[config.mk]
export PLATFORM = asap7
export DESIGN_NAME = adc_frame_rx
export DESIGN_NICKNAME = d
export VERILOG_FILES = /design/src/rtl/adc_frame_rx.sv
export SDC_FILE = /design/constraint.sdc
export NUM_CORES = 1
export LEC_CHECK = 0
export ABC_AREA = 1
export BUFFER_PORTS_ARGS = -buffer_cell BUFx4_ASAP7_75t_R
export CAP_MARGIN = 20
export CORE_ASPECT_RATIO = 1.75
export CORE_MARGIN = 1.2
export CORE_UTILIZATION = 59
export CORNER = TC
export CTS_BUF_LIST = BUFx4_ASAP7_75t_R
export CTS_CLUSTER_DIAMETER = 10
export CTS_CLUSTER_SIZE = 20
export DETAILED_ROUTE_END_ITERATION = 8
export PLACE_DENSITY = 0.81
export SLEW_MARGIN = 20
export SYNTH_ARGS = -nofsm -noshare
export SYNTH_HDL_FRONTEND = slang
export SYNTH_SLANG_ARGS = --single-unit
[constraint.sdc]
# times in ps, capacitances in fF
create_clock -name ff_clk -period 1390 [get_ports ff_clk]
set_input_delay 69.5 -clock ff_clk [delete_from_list [all_inputs] [get_ports ff_clk]]
set_output_delay 69.5 -clock ff_clk [all_outputs]
set_load 1 [all_outputs]
[src/rtl/adc_frame_rx.sv]
// rtl/adc_frame_rx.sv - eight-channel serial ADC frame receiver with word-sync strobe
// Frame position fc drives a two-process FSM; every output is registered from the next-cycle decode.
module adc_frame_rx #(
    parameter int FRAME_CYCLES = 50,
    parameter int CNV_CYCLES   = 4,
    parameter int WAIT_CYCLES  = 5,
    parameter int DATA_BITS    = 18,
    parameter int SYNC_CYCLES  = 5
) (
    input  logic                     ff_clk,
    input  logic                     pio_reset,
    input  logic                     acq_on,
    input  logic                     test_mode,
    input  logic [7:0]               adc_sdo,
    output logic                     adc_cnv,
    output logic                     adc_sclk,
    output logic [8*DATA_BITS-1:0]   data_out,
    output logic                     data_valid,
    output logic                     word_sync_n,
    output logic [15:0]              frame_count
);

    localparam int FCW = $clog2(FRAME_CYCLES + 1);
    localparam logic [FCW-1:0] LAST_FC     = FCW'(FRAME_CYCLES - 1);
    localparam logic [FCW-1:0] WAIT_START  = FCW'(CNV_CYCLES);
    localparam logic [FCW-1:0] SHIFT_START = FCW'(CNV_CYCLES + WAIT_CYCLES);
    localparam logic [FCW-1:0] LATCH_AT    = FCW'(CNV_CYCLES + WAIT_CYCLES + 2 * DATA_BITS);
    localparam logic [FCW-1:0] SYNC_END    = FCW'(CNV_CYCLES + WAIT_CYCLES + 2 * DATA_BITS + SYNC_CYCLES);

    typedef enum logic [2:0] {
        IDLE,
        CNV,
        WAIT,
        SHIFT,
        LATCH,
        HOLD
    } state_t;

    state_t               state, state_next;
    logic [FCW-1:0]       fc, fc_next;
    logic                 cnv_next, sclk_next, sync_n_next, valid_next;
    logic                 shift_en, latch;
    logic                 pair_second;
    logic [DATA_BITS-1:0] shreg [8];

    always_comb begin
        state_next  = IDLE;
        fc_next     = '0;
        cnv_next    = 1'b0;
        sclk_next   = 1'b0;
        sync_n_next = 1'b1;
        valid_next  = 1'b0;
        shift_en    = 1'b0;
        latch       = 1'b0;

        if (acq_on) begin
            // A frame always restarts at fc=0 after IDLE; aborted frames never resume.
            if (state == IDLE || fc == LAST_FC)
                fc_next = '0;
            else
                fc_next = fc + 1'b1;

            if (fc_next < WAIT_START)
                state_next = CNV;
            else if (fc_next < SHIFT_START)
                state_next = WAIT;
            else if (fc_next < LATCH_AT)
                state_next = SHIFT;
            else if (fc_next == LATCH_AT)
                state_next = LATCH;
            else
                state_next = HOLD;
        end

        pair_second = fc_next[0] ^ SHIFT_START[0];

        case (state_next)
            CNV:   cnv_next = 1'b1;
            SHIFT: begin
                sclk_next = ~pair_second;
                shift_en  = pair_second;
            end
            LATCH: begin
                valid_next = 1'b1;
                latch      = 1'b1;
            end
            default: ;
        endcase

        if (state_next != IDLE && fc_next >= LATCH_AT && fc_next < SYNC_END)
            sync_n_next = 1'b0;
    end

    always_ff @(posedge ff_clk or posedge pio_reset) begin
        if (pio_reset) begin
            state       <= IDLE;
            fc          <= '0;
            adc_cnv     <= 1'b0;
            adc_sclk    <= 1'b0;
            word_sync_n <= 1'b1;
            data_valid  <= 1'b0;
            data_out    <= '0;
            frame_count <= '0;
            for (int k = 0; k < 8; k++)
                shreg[k] <= '0;
        end else begin
            state       <= state_next;
            fc          <= fc_next;
            adc_cnv     <= cnv_next;
            adc_sclk    <= sclk_next;
            word_sync_n <= sync_n_next;
            data_valid  <= valid_next;

            for (int k = 0; k < 8; k++) begin
                if (state_next == IDLE)
                    shreg[k] <= '0;
                else if (shift_en)
                    shreg[k] <= {shreg[k][DATA_BITS-2:0], adc_sdo[k]};
            end

            // Test pattern uses the count before this frame's increment.
            if (latch) begin
                frame_count <= frame_count + 16'd1;
                for (int k = 0; k < 8; k++)
                    data_out[k*DATA_BITS +: DATA_BITS] <= test_mode
                        ? {3'(k), frame_count[DATA_BITS-4:0]}
                        : shreg[k];
            end
        end
    end

endmodule

Yosys cells after proc, flatten, opt, wreduce, memory -nomap -nowiden

Index checks and enable logic that the tools add are counted.

Register bits: 317
Bits of input ports: 12
Logic and storage cells: 73
Output and inout bits: 164

Reduce and logical (&&, ||, !) cells: 7
Bitwise operators: 1
Add/sub/neg operators: 2
Multiplexer cells: 37
Order comparisons: 5
Equal/unequal tests: 5

Operators with widths:

| kind                                                | count |
|---|---|
| two-way mux 18 bit                                  | 24 |
| two-way mux 6 bit                                   | 3 |
| adder 16 x 1 -> 16 bit (second input constant)      | 1 |
| == test 6 bit (second input constant)               | 2 |
| < comparator 6 bit (second input constant)          | 2 |
| two-way mux 3 bit                                   | 4 |
| adder 6 x 1 -> 6 bit (second input constant)        | 1 |
| >= comparator 6 bit (second input constant)         | 1 |
| logical NOT 3 bit                                   | 2 |
| < comparator 6 x 3 -> 1 bit (second input constant) | 1 |
| < comparator 6 x 4 -> 1 bit (second input constant) | 1 |
| two-way mux 1 bit                                   | 6 |
| == test 3 x 1 -> 1 bit (second input constant)      | 1 |
| == test 3 x 2 -> 1 bit (second input constant)      | 1 |
| == test 3 bit (second input constant)               | 1 |
| nonzero test 3 bit                                  | 1 |
| logical AND 1 bit                                   | 2 |
| nonzero test 2 bit                                  | 1 |
| logical OR 1 bit                                    | 1 |
| inverter 1 bit                                      | 1 |

Longest topological paths before layout

Gate-level depths: netlist (run 1).

Depth after elaboration: 14
Mapped depth: 15
Depth with buffers taken out: 13

Worst setup path after synthesis (run 1)

OpenSTA, ideal clock, no wires.

Kind: register to register
Start: reg fc[1]
End: reg shreg[0] (netlist bit)
Data required time: 1,365.4 ps
Data arrival time: 399.2 ps
Slack: 966.2 ps
Cell stages (with the launch flop): 14
Buffers on the path: 2
Period minus slack after synthesis: 423.8 ps
Library setup time: 24.6 ps
Cells stage by stage: DFFASRHQNx1 > NAND2x1 > NOR2x1 > AOI21x1 > NAND3x1 > INVx2 > NOR2x1 > NAND2x1 > NAND2x1 > NOR2x1 > BUFx3 > BUFx3 > AOI21x1 > AOI21x1

Longest elaborated chain between the ends: 13
Elaborated cells on any way between the ends: 21
Those cells by class: 1 x add/sub; 3 x order compare; 3 x eq/ne; 10 x mux; 1 x bitwise; 3 x reduce/logical

Ends and longest elaborated chain:

| item                                                                         | line | source |
|---|---|---|
| start: declaration                                                           | 40   | `logic [FCW-1:0] fc, fc_next;` |
| start signal: assignment                                                     | 108  | `fc <= fc_next;` |
| parallel branches: the longest is 2 deep, another holds adder 6 x 1 -> 6 bit | -    |  |
| two-way mux 6 bit *                                                          | 58   | `if (state == IDLE \|\| fc == LAST_FC)` |
| two-way mux 6 bit *                                                          | 56   | `if (acq_on) begin` |
| parallel branches: the longest is 9 deep, another holds < comparator 6 bit   | -    |  |
| end signal: indexed assignment                                               | 118  | `shreg[k] <= {shreg[k][DATA_BITS-2:0], adc_sdo[k]};` |
| end: declaration                                                             | 44   | `logic [DATA_BITS-1:0] shreg [8];` |

Mark *: on every way between the ends. The select of a mux whose other input is x is not followed.
A chain may end at the register's enable or synchronous reset.

Worst setup path after layout (run 1)

Start: reg fc[1]
End: reg data_out[124]

Longest elaborated chain between the ends: 12
Elaborated cells on any way between the ends: 16
Those cells by class: 1 x add/sub; 3 x order compare; 3 x eq/ne; 8 x mux; 1 x reduce/logical

Ends and longest elaborated chain:

| item                                                                         | line | source |
|---|---|---|
| parallel branches: the longest is 2 deep, another holds adder 6 x 1 -> 6 bit | -    |  |
| two-way mux 6 bit *                                                          | 58   |  |
| two-way mux 6 bit *                                                          | 56   |  |
| parallel branches: the longest is 4 deep, another holds < comparator 6 bit   | -    |  |
| two-way mux 3 bit *                                                          | 63   | `if (fc_next < WAIT_START)` |
| two-way mux 3 bit *                                                          | 56   |  |
| == test 3 bit *                                                              | 77   | `case (state_next)` |
| two-way mux 1 bit *                                                          | 77   |  |
| net latch                                                                    | 42   | `logic shift_en, latch;` |
| end signal: indexed assignment                                               | 125  | `data_out[k*DATA_BITS +: DATA_BITS] <= test_mode` |
| end: declaration                                                             | 17   | `output logic [8*DATA_BITS-1:0] data_out,` |

Mark *: on every way through the listed nets, which the timed path passes. The select of a mux whose other input is x is not followed.

==> results of run 1 <==
metrics by stage:
stage	hold WS [ps]	cells	power [mW]
after CTS	2.187	2358	0.2757
after global routing	2.010	2369	0.2860
after global placement	56.01	2330	0.1766
final	7.718	2369	0.2778
after floorplan	54.25	2071	0.1742
after detailed placement	57.15	2330	0.1767
power by group:
part           total [mW]  switching [mW]  internal, mW
logic              0.0299          0.0250       0.00475
clock network       0.104          0.0784        0.0254
registers           0.144        0.000202         0.144
total               0.278           0.104         0.174
layout by cell type (no fill, tap or decap):
cell and count:
OAI21x1 340, DFFASRHQNx1 317, TIEHIx1 317, INVx1 304, AOI21x1 260, BUFx4 194, NOR2x1 154, OA21x2 120
NAND2x1 48, NAND3x1 20, XOR2x2 16, AND2x2 13, BUFx2 11, OR2x2 8, AND3x1 8, BUFx3 7
BUFx24 6, BUFx10 4, BUFx6f 3, AO21x1 2, INVx4 2, NOR3x1 2, NOR2x2 2, INVx2 2
BUFx16f 2, OR3x1 1, NAND2x2 1, INVx5 1, XNOR2x2 1, AND5x1 1
metal layers:
metal  up-vias  wire length, um  part of all wire (%)
M6           0                0                     0
M1        6086                -                     -
M7           -                0                     0
M4         120              649                    12
M2        9707             1731                    32
M5           0              118                   2.2
M3        1215             2910                    54
worst min path at each step:
stage | startpoint | to | slack, ps | depth (start not counted)
6_report | adc_sdo[0] | shreg[126] | 8 | 4
5_1_grt | adc_sdo[0] | shreg[126] | 2 | 4
2_1_floorplan | shreg[17] | shreg[17] | 54 | 1
4_1_cts | adc_sdo[1] | shreg[108] | 2 | 4
3_5_place_dp | shreg[53] | shreg[53] | 57 | 1
3_3_place_gp | shreg[89] | shreg[89] | 56 | 1
final cells by class:
class	instances	area, um^2
Sequential cell	317	120.2
Timing Repair Buffer	208	23.79
Tie cell	317	13.87
Clock inverter	1	0.05832
Inverter	308	13.63
Tap cell	202	5.890
Fill cell	2259	136.7
Multi-Input combinational cell	997	109.5
Clock buffer	19	1.939
registers in the layout, indices dropped and copies added, names as in the netlist:
name,flops
adc_cnv,1
shreg,144
word_sync_n,1
fc,6
frame_count,16
state,3
adc_sclk,1
data_valid,1
data_out,144
worst max-delay path: cells and delay by family (launching register included):
kind / cells / cell delay [ps]
compound gates: 2 / 55
buf+inv: 5 / 191
flops: 1 / 86
simple gates: 8 / 255
kinds of logic after synthesis:
logic type	synth area share [%]
AND/OR/NAND/NOR	9.606
XOR/XNOR	1.074
other	0.01724
AO/OA/AOI/OAI	32.47
buffers and inverters	9.479
flip-flops	47.35
timing repair:
action                                  in CTS  in global routing
hold buffers                                 8                  3
endpoints found under the setup margin       0                  0
endpoints found under the hold margin        8                 12
gates resized for setup                      0                  0
==> results by group, run 1 <==
Die
  – Die Y: ~30 um
  – CORE AREA: ~430 um^2
  – Die Wd: ~18 um
  – Starting Density: between 50 and 60%
  – Io pins: 176
  – Die footprint: 539.3 um^2
  – Placement Rows: between 100 and 150

Final layout
  – Layout Cell Area excl Fill: 288.9 um^2
  – Nets: 2180
  – Area Overhead vs Synth: 13.82%
  – Fin util: a little under 70%
  – Share of layout cells above drive strength 1: 18.14%
  – Diodes inserted: 0

Routing
  – Residual DRC: 0
  – First-pass detailed-route iteration total: 4
  – Via-to-Cell Ratio: 7.230
  – DR WL/cell: 2.283 um
  – Via Count: between 15000 and 20000
  – Final wirelength: 5.409 mm
  – Antenna viol nets, final: 0
  – Initial DRC Count: 395

Critical path
  – Worst Setup End Kind: register
  – CP Class: register to register
  – Worst setup path startpoint: fc[1]
  – Most frequent cell on the critical path: NAND2x1
  – CP max FO: 34
  – Crit path required time: 1484 ps
  – Crit-path slowest cell: DFFASRHQNx1
  – R2R Path Start: fc[1]
  – R2r endpoint: data_out[124]
  – CP Launch Type: register
  – FF-to-FF path depth: 15
  – Crit path largest cell delay: 86 ps
  – R2R setup slack: 775 ps
  – Worst setup path endpoint: data_out[124]
  – Crit path cell chain: NAND2x1 -> NOR2x1 -> AOI21x1 -> NAND3x1 -> INVx2 -> NOR2x1 -> NAND2x1 -> NAND2x1 -> NAND2x2 -> NOR2x2 -> INVx5 -> BUFx24 -> BUFx3 -> BUFx16f -> OAI21x1
  – Data arrival, critical path: 708 ps

Logic synthesis
  – Yosys top cell area share: between 40% and 50%
  – Sequential area share after synthesis: 47.35%
  – Top cells by count, synth: OAI21x1 (340), DFFASRHQNx1 (317), INVx1 (306)
  – Syn Area/Cell: 0.1446 um^2
  – Dominant cell type by area after synthesis: DFFASRHQNx1
  – Synth area leaders: DFFASRHQNx1 (47%), OAI21x1 (16%), AOI21x1 (12%)
  – Ys flop type: DFFASRHQNx1
  – Yosys cell types: 25
  – Yosys reg bits: 317
  – Synth async-reset ratio: 100.0%
  – Top-count cell post-synth: OAI21x1
  – Syn Std Cell Area: 253.8 um^2
  – Ys Warns: 1
  – Mapped Cells: 1755

Timing
  – Clock Skew: 9.539 ps
  – Final Hold Vio Count: 0
  – Min Clock Period, post-route: 614.8 ps
  – TNS Setup: 0 ps
  – Fin. max-slew vios: 0
  – PnR worst setup slack: about 780 ps
  – Period utilization: 44.23%
  – Worst-Margin Slew: a little under 300 ps
  – RSZ-0062 raised after global routing: false
  – Finish-stage setup viols: 0
  – Fmax: 1.627 GHz
  – Slew HR: a little over 8%

Global routing
  – Global route overflow: 0
  – Top Usage Layer GRT: M2
  – Overall Global Routing Usage: about 12%
  – M3 usage: 26.60%
  – Largest net degree at the start of global routing: approximately 150
  – M2 Use GR: 28.32%
  – Vias in the first global route: 15570
  – Global-route wire length before repair: 8.487 mm
  – M4 Track Usage GR: under 10%

Place
  – Placed instance area: between 200 and 300 um^2
  – Count of input and output buffers: 175
  – Setup WS pre-CTS: just over 700 ps
  – Post-DP HPWL: 3.462 mm
  – GP Congestion: 0.5525

CTS
  – Root Driver: BUFx4
  – Post-CTS Setup Bufs: 0
  – Clock buffer depth: 3
  – Clock-pin slew on the worst setup and hold paths: 36 ps
  – TritonCTS Buffers: 19
  – Worst-skew pair later-pin latency: 104 ps
  – H-Tree Depth: 1
  – CTS tree: built
  – CTS sink cnt: roughly 320

Run status
  – Run status: completed

Power and ir drop
  – Static leakage: 235.6 nW
  – Power Density: roughly 960 nW/um^2
  – VDD IR max: 593.4 uV

Worst hold path
  – Hold Path Class: input pin to register

Flow run
  – Maxcap violations: 0
(Power assumes the default switching activity.)
==> run 2, diff against run 1 <==
--- a/config.mk
+++ b/config.mk
@@ -5,18 +5,18 @@
 export SDC_FILE = /design/constraint.sdc
 export NUM_CORES = 1
 export LEC_CHECK = 0
-export ABC_AREA = 1
+export ABC_AREA = 0
 export BUFFER_PORTS_ARGS = -buffer_cell BUFx4_ASAP7_75t_R
 export CAP_MARGIN = 20
 export CORE_ASPECT_RATIO = 1.75
 export CORE_MARGIN = 1.2
-export CORE_UTILIZATION = 59
+export CORE_UTILIZATION = 55
 export CORNER = TC
 export CTS_BUF_LIST = BUFx4_ASAP7_75t_R
 export CTS_CLUSTER_DIAMETER = 10
 export CTS_CLUSTER_SIZE = 20
 export DETAILED_ROUTE_END_ITERATION = 8
-export PLACE_DENSITY = 0.81
+export PLACE_DENSITY = 0.8
 export SLEW_MARGIN = 20
 export SYNTH_ARGS = -nofsm -noshare
 export SYNTH_HDL_FRONTEND = slang
==> constraint.sdc (replaced) <==
# times in ps, capacitances in fF
create_clock -name ff_clk -period 540 [get_ports ff_clk]
set_input_delay 27 -clock ff_clk [delete_from_list [all_inputs] [get_ports ff_clk]]
set_output_delay 27 -clock ff_clk [all_outputs]
set_load 1 [all_outputs]
==> results by group, run 2 <==
Die
  – CORE AREA: 404.4 um^2
  – Io pins: roughly 180
  – Die Y: 29.22 um
  – Starting Density: 55.92%
  – Die Wd: 17.73 um
  – Placement Rows: 98
  – Die footprint: between 500 and 600 um^2

Run status
  – Run status: completed

Logic synthesis
  – Dominant cell type by area after synthesis: DFFASRHQNx1
  – Top cells by count, synth: DFFASRHQNx1 (317), INVx1 (317), AO21x1 (264)
  – Sequential area share after synthesis: 53.14%
  – Yosys cell types: 29
  – Ys flop type: DFFASRHQNx1
  – Yosys reg bits: ~320
  – Synth async-reset ratio: 100.0%
  – Synth area leaders: DFFASRHQNx1 (53%), AO21x1 (10%), OA211x2 (7.7%)
  – Mapped Cells: 1578
  – Yosys top cell area share: between 50% and 60%
  – Syn Area/Cell: 0.1433 um^2
  – Ys Warns: 1
  – Syn Std Cell Area: 226.1 um^2

Timing
  – Fin. max-slew vios: 0
  – TNS Setup: 0 ps
  – Min Clock Period, post-route: between 500 and 600 ps
  – Clock Skew: approximately 8.5 ps
  – PnR worst setup slack: 35.16 ps
  – Hold_ws: ~6.2 ps
  – RSZ-0062 raised after global routing: false
  – Worst-Margin Slew: 294.5 ps
  – Period utilization: 93.49%
  – Slew HR: 7.959%
  – Fmax: 1.981 GHz
  – Finish-stage setup viols: 0
  – Final Hold Vio Count: 0

Critical path
  – R2R setup slack: 35 ps
  – CP Class: register to register
  – Data arrival, critical path: just under 600 ps
  – R2r endpoint: data_out[17]
  – CP max FO: 160
  – Worst setup path endpoint: data_out[17]
  – Worst setup path startpoint: fc[0]
  – FF-to-FF path depth: 7
  – CP Launch Type: register
  – R2R Path Start: fc[0]
  – Worst Setup End Kind: register
  – Crit path required time: 621 ps

Place
  – GP Congestion: 0.5756
  – Placed instance area: 256.1 um^2
  – Placed cell count: roughly 2100
  – Post-DP HPWL: ~3.2 mm
  – Count of input and output buffers: 175
  – Setup WS pre-CTS: 94.79 ps

Global routing
  – Vias in the first global route: between 10000 and 15000
  – Largest net degree at the start of global routing: 162
  – Global route overflow: 0
  – Global-route wire length before repair: 7.866 mm
  – Overall Global Routing Usage: approximately 11%

Final layout
  – Multi-input combinational cell area: between 80 and 90 um^2
  – Top flop regs: data_out (144), shreg (144), frame_count (16)
  – Layout Cell Area excl Fill: between 200 and 300 um^2
  – Area Overhead vs Synth: 15.15%
  – Fin util: 64.40%
  – Share of layout cells above drive strength 1: 22.18%
  – Filler instances: 2159
  – Diodes inserted: 0
  – Commonest cells after routing, fill and taps aside: DFFASRHQNx1 (317), TIEHIx1 (317), INVx1 (315)
  – Nets: 2015
  – Register area: around 120 um^2
  – Post-route insts no fill: between 2000 and 2500

CTS
  – TritonCTS Buffers: 19
  – CTS sink cnt: 317
  – Root Driver: BUFx4
  – CTS tree: built
  – Worst-skew pair later-pin latency: 101 ps
  – Clock buffer depth: 3
  – Clock-pin slew on the worst setup and hold paths: 38 ps
  – H-Tree Depth: 1

Routing
  – Residual DRC: 0
  – First-pass detailed-route iteration total: 5
  – Final wirelength: around 5 mm
  – Via-to-Cell Ratio: ~7.4
  – Antenna viol nets, final: 0
  – Initial DRC Count: slightly below 600
  – DR WL/cell: around 2.3 um
  – Via Count: roughly 16000

Worst hold path
  – Hold Path Class: input pin to register

Flow run
  – Maxcap violations: 0

Power and ir drop
  – VDD IR max: ~1700 uV
  – Power Density: 3172 nW/um^2
  – Total power: between 800 and 900 uW
  – Static leakage: between 200 and 250 nW
[run 2: changes by cell type in the layout (fill, tap and decap cells not counted), moves of 17 or more]
cell     before  now
XNOR2x2       1   18
AOI21x1     260  145
AND4x1        0   22
NAND3x1      20    1
NOR2x1      154    9
OA21x2      120    1
OAI21x1     340    2
OA211x2       0  150
BUFx2        11   29
AO21x1        2  264
AND3x1        8  141
NAND2x1      48    4
[run 2: cells by family after synthesis]
kind of cell,after synthesis,synth area share [%]
compound gates,566,25.89
buf+inv,452,10.55
flops,317,53.14
xor+xnor,19,1.348
simple gates,223,9.046
other cells,1,0.01934
[run 2: timing repair]
action / in CTS / in global routing
hold buffers: 30 / 0
setup buffers: 0 / 0
hold endpoints to repair: 120 / 0
[run 2: final cells by class]
type,instances,area share (%)
Sequential cell,317,46.15
Multi-Input combinational cell,808,31.51
Timing Repair Buffer,223,8.679
Inverter,317,5.375
Tie cell,317,5.325
Tap cell,196,2.195
Clock buffer,19,0.7447
Clock inverter,1,0.02240
[run 2: metal layers]
layer  wire (um)  track usage [%]
M4           628            1.973
M2          1513            25.78
M6             0                0
M5           151            2.536
M3          2716            25.29
M7             0                0
[run 2: worst min path at each step]
stage	endpoint	cells past startpoint	slack [ps]	from
floorplan	fc[1]	1	32	acq_on
global placement	data_out[108]	1	58	data_out[108]
detailed placement	data_out[30]	1	58	data_out[30]
CTS	data_out[15]	4	1	test_mode
global route	data_out[16]	4	0.6	test_mode
finish	data_out[15]	4	6	test_mode
[run 2: worst max-delay path: stages (launching register included)]
cell and delay (ps):
DFFASRHQNx1 105, OR4x1 65, AOI22x1 27, OR2x2 30, AOI211x1 33, BUFx10 52
OA211x2 96, AOI21x1 16
[run 2: power breakdown]
part | internal (mW) | switching (mW) | leakage (nW)
logic | 0.0209 | 0.0522 | 168
registers | 0.485 | 0.00288 | 55.3
clock network | 0.0655 | 0.199 | 2.32
total | 0.571 | 0.254 | 226
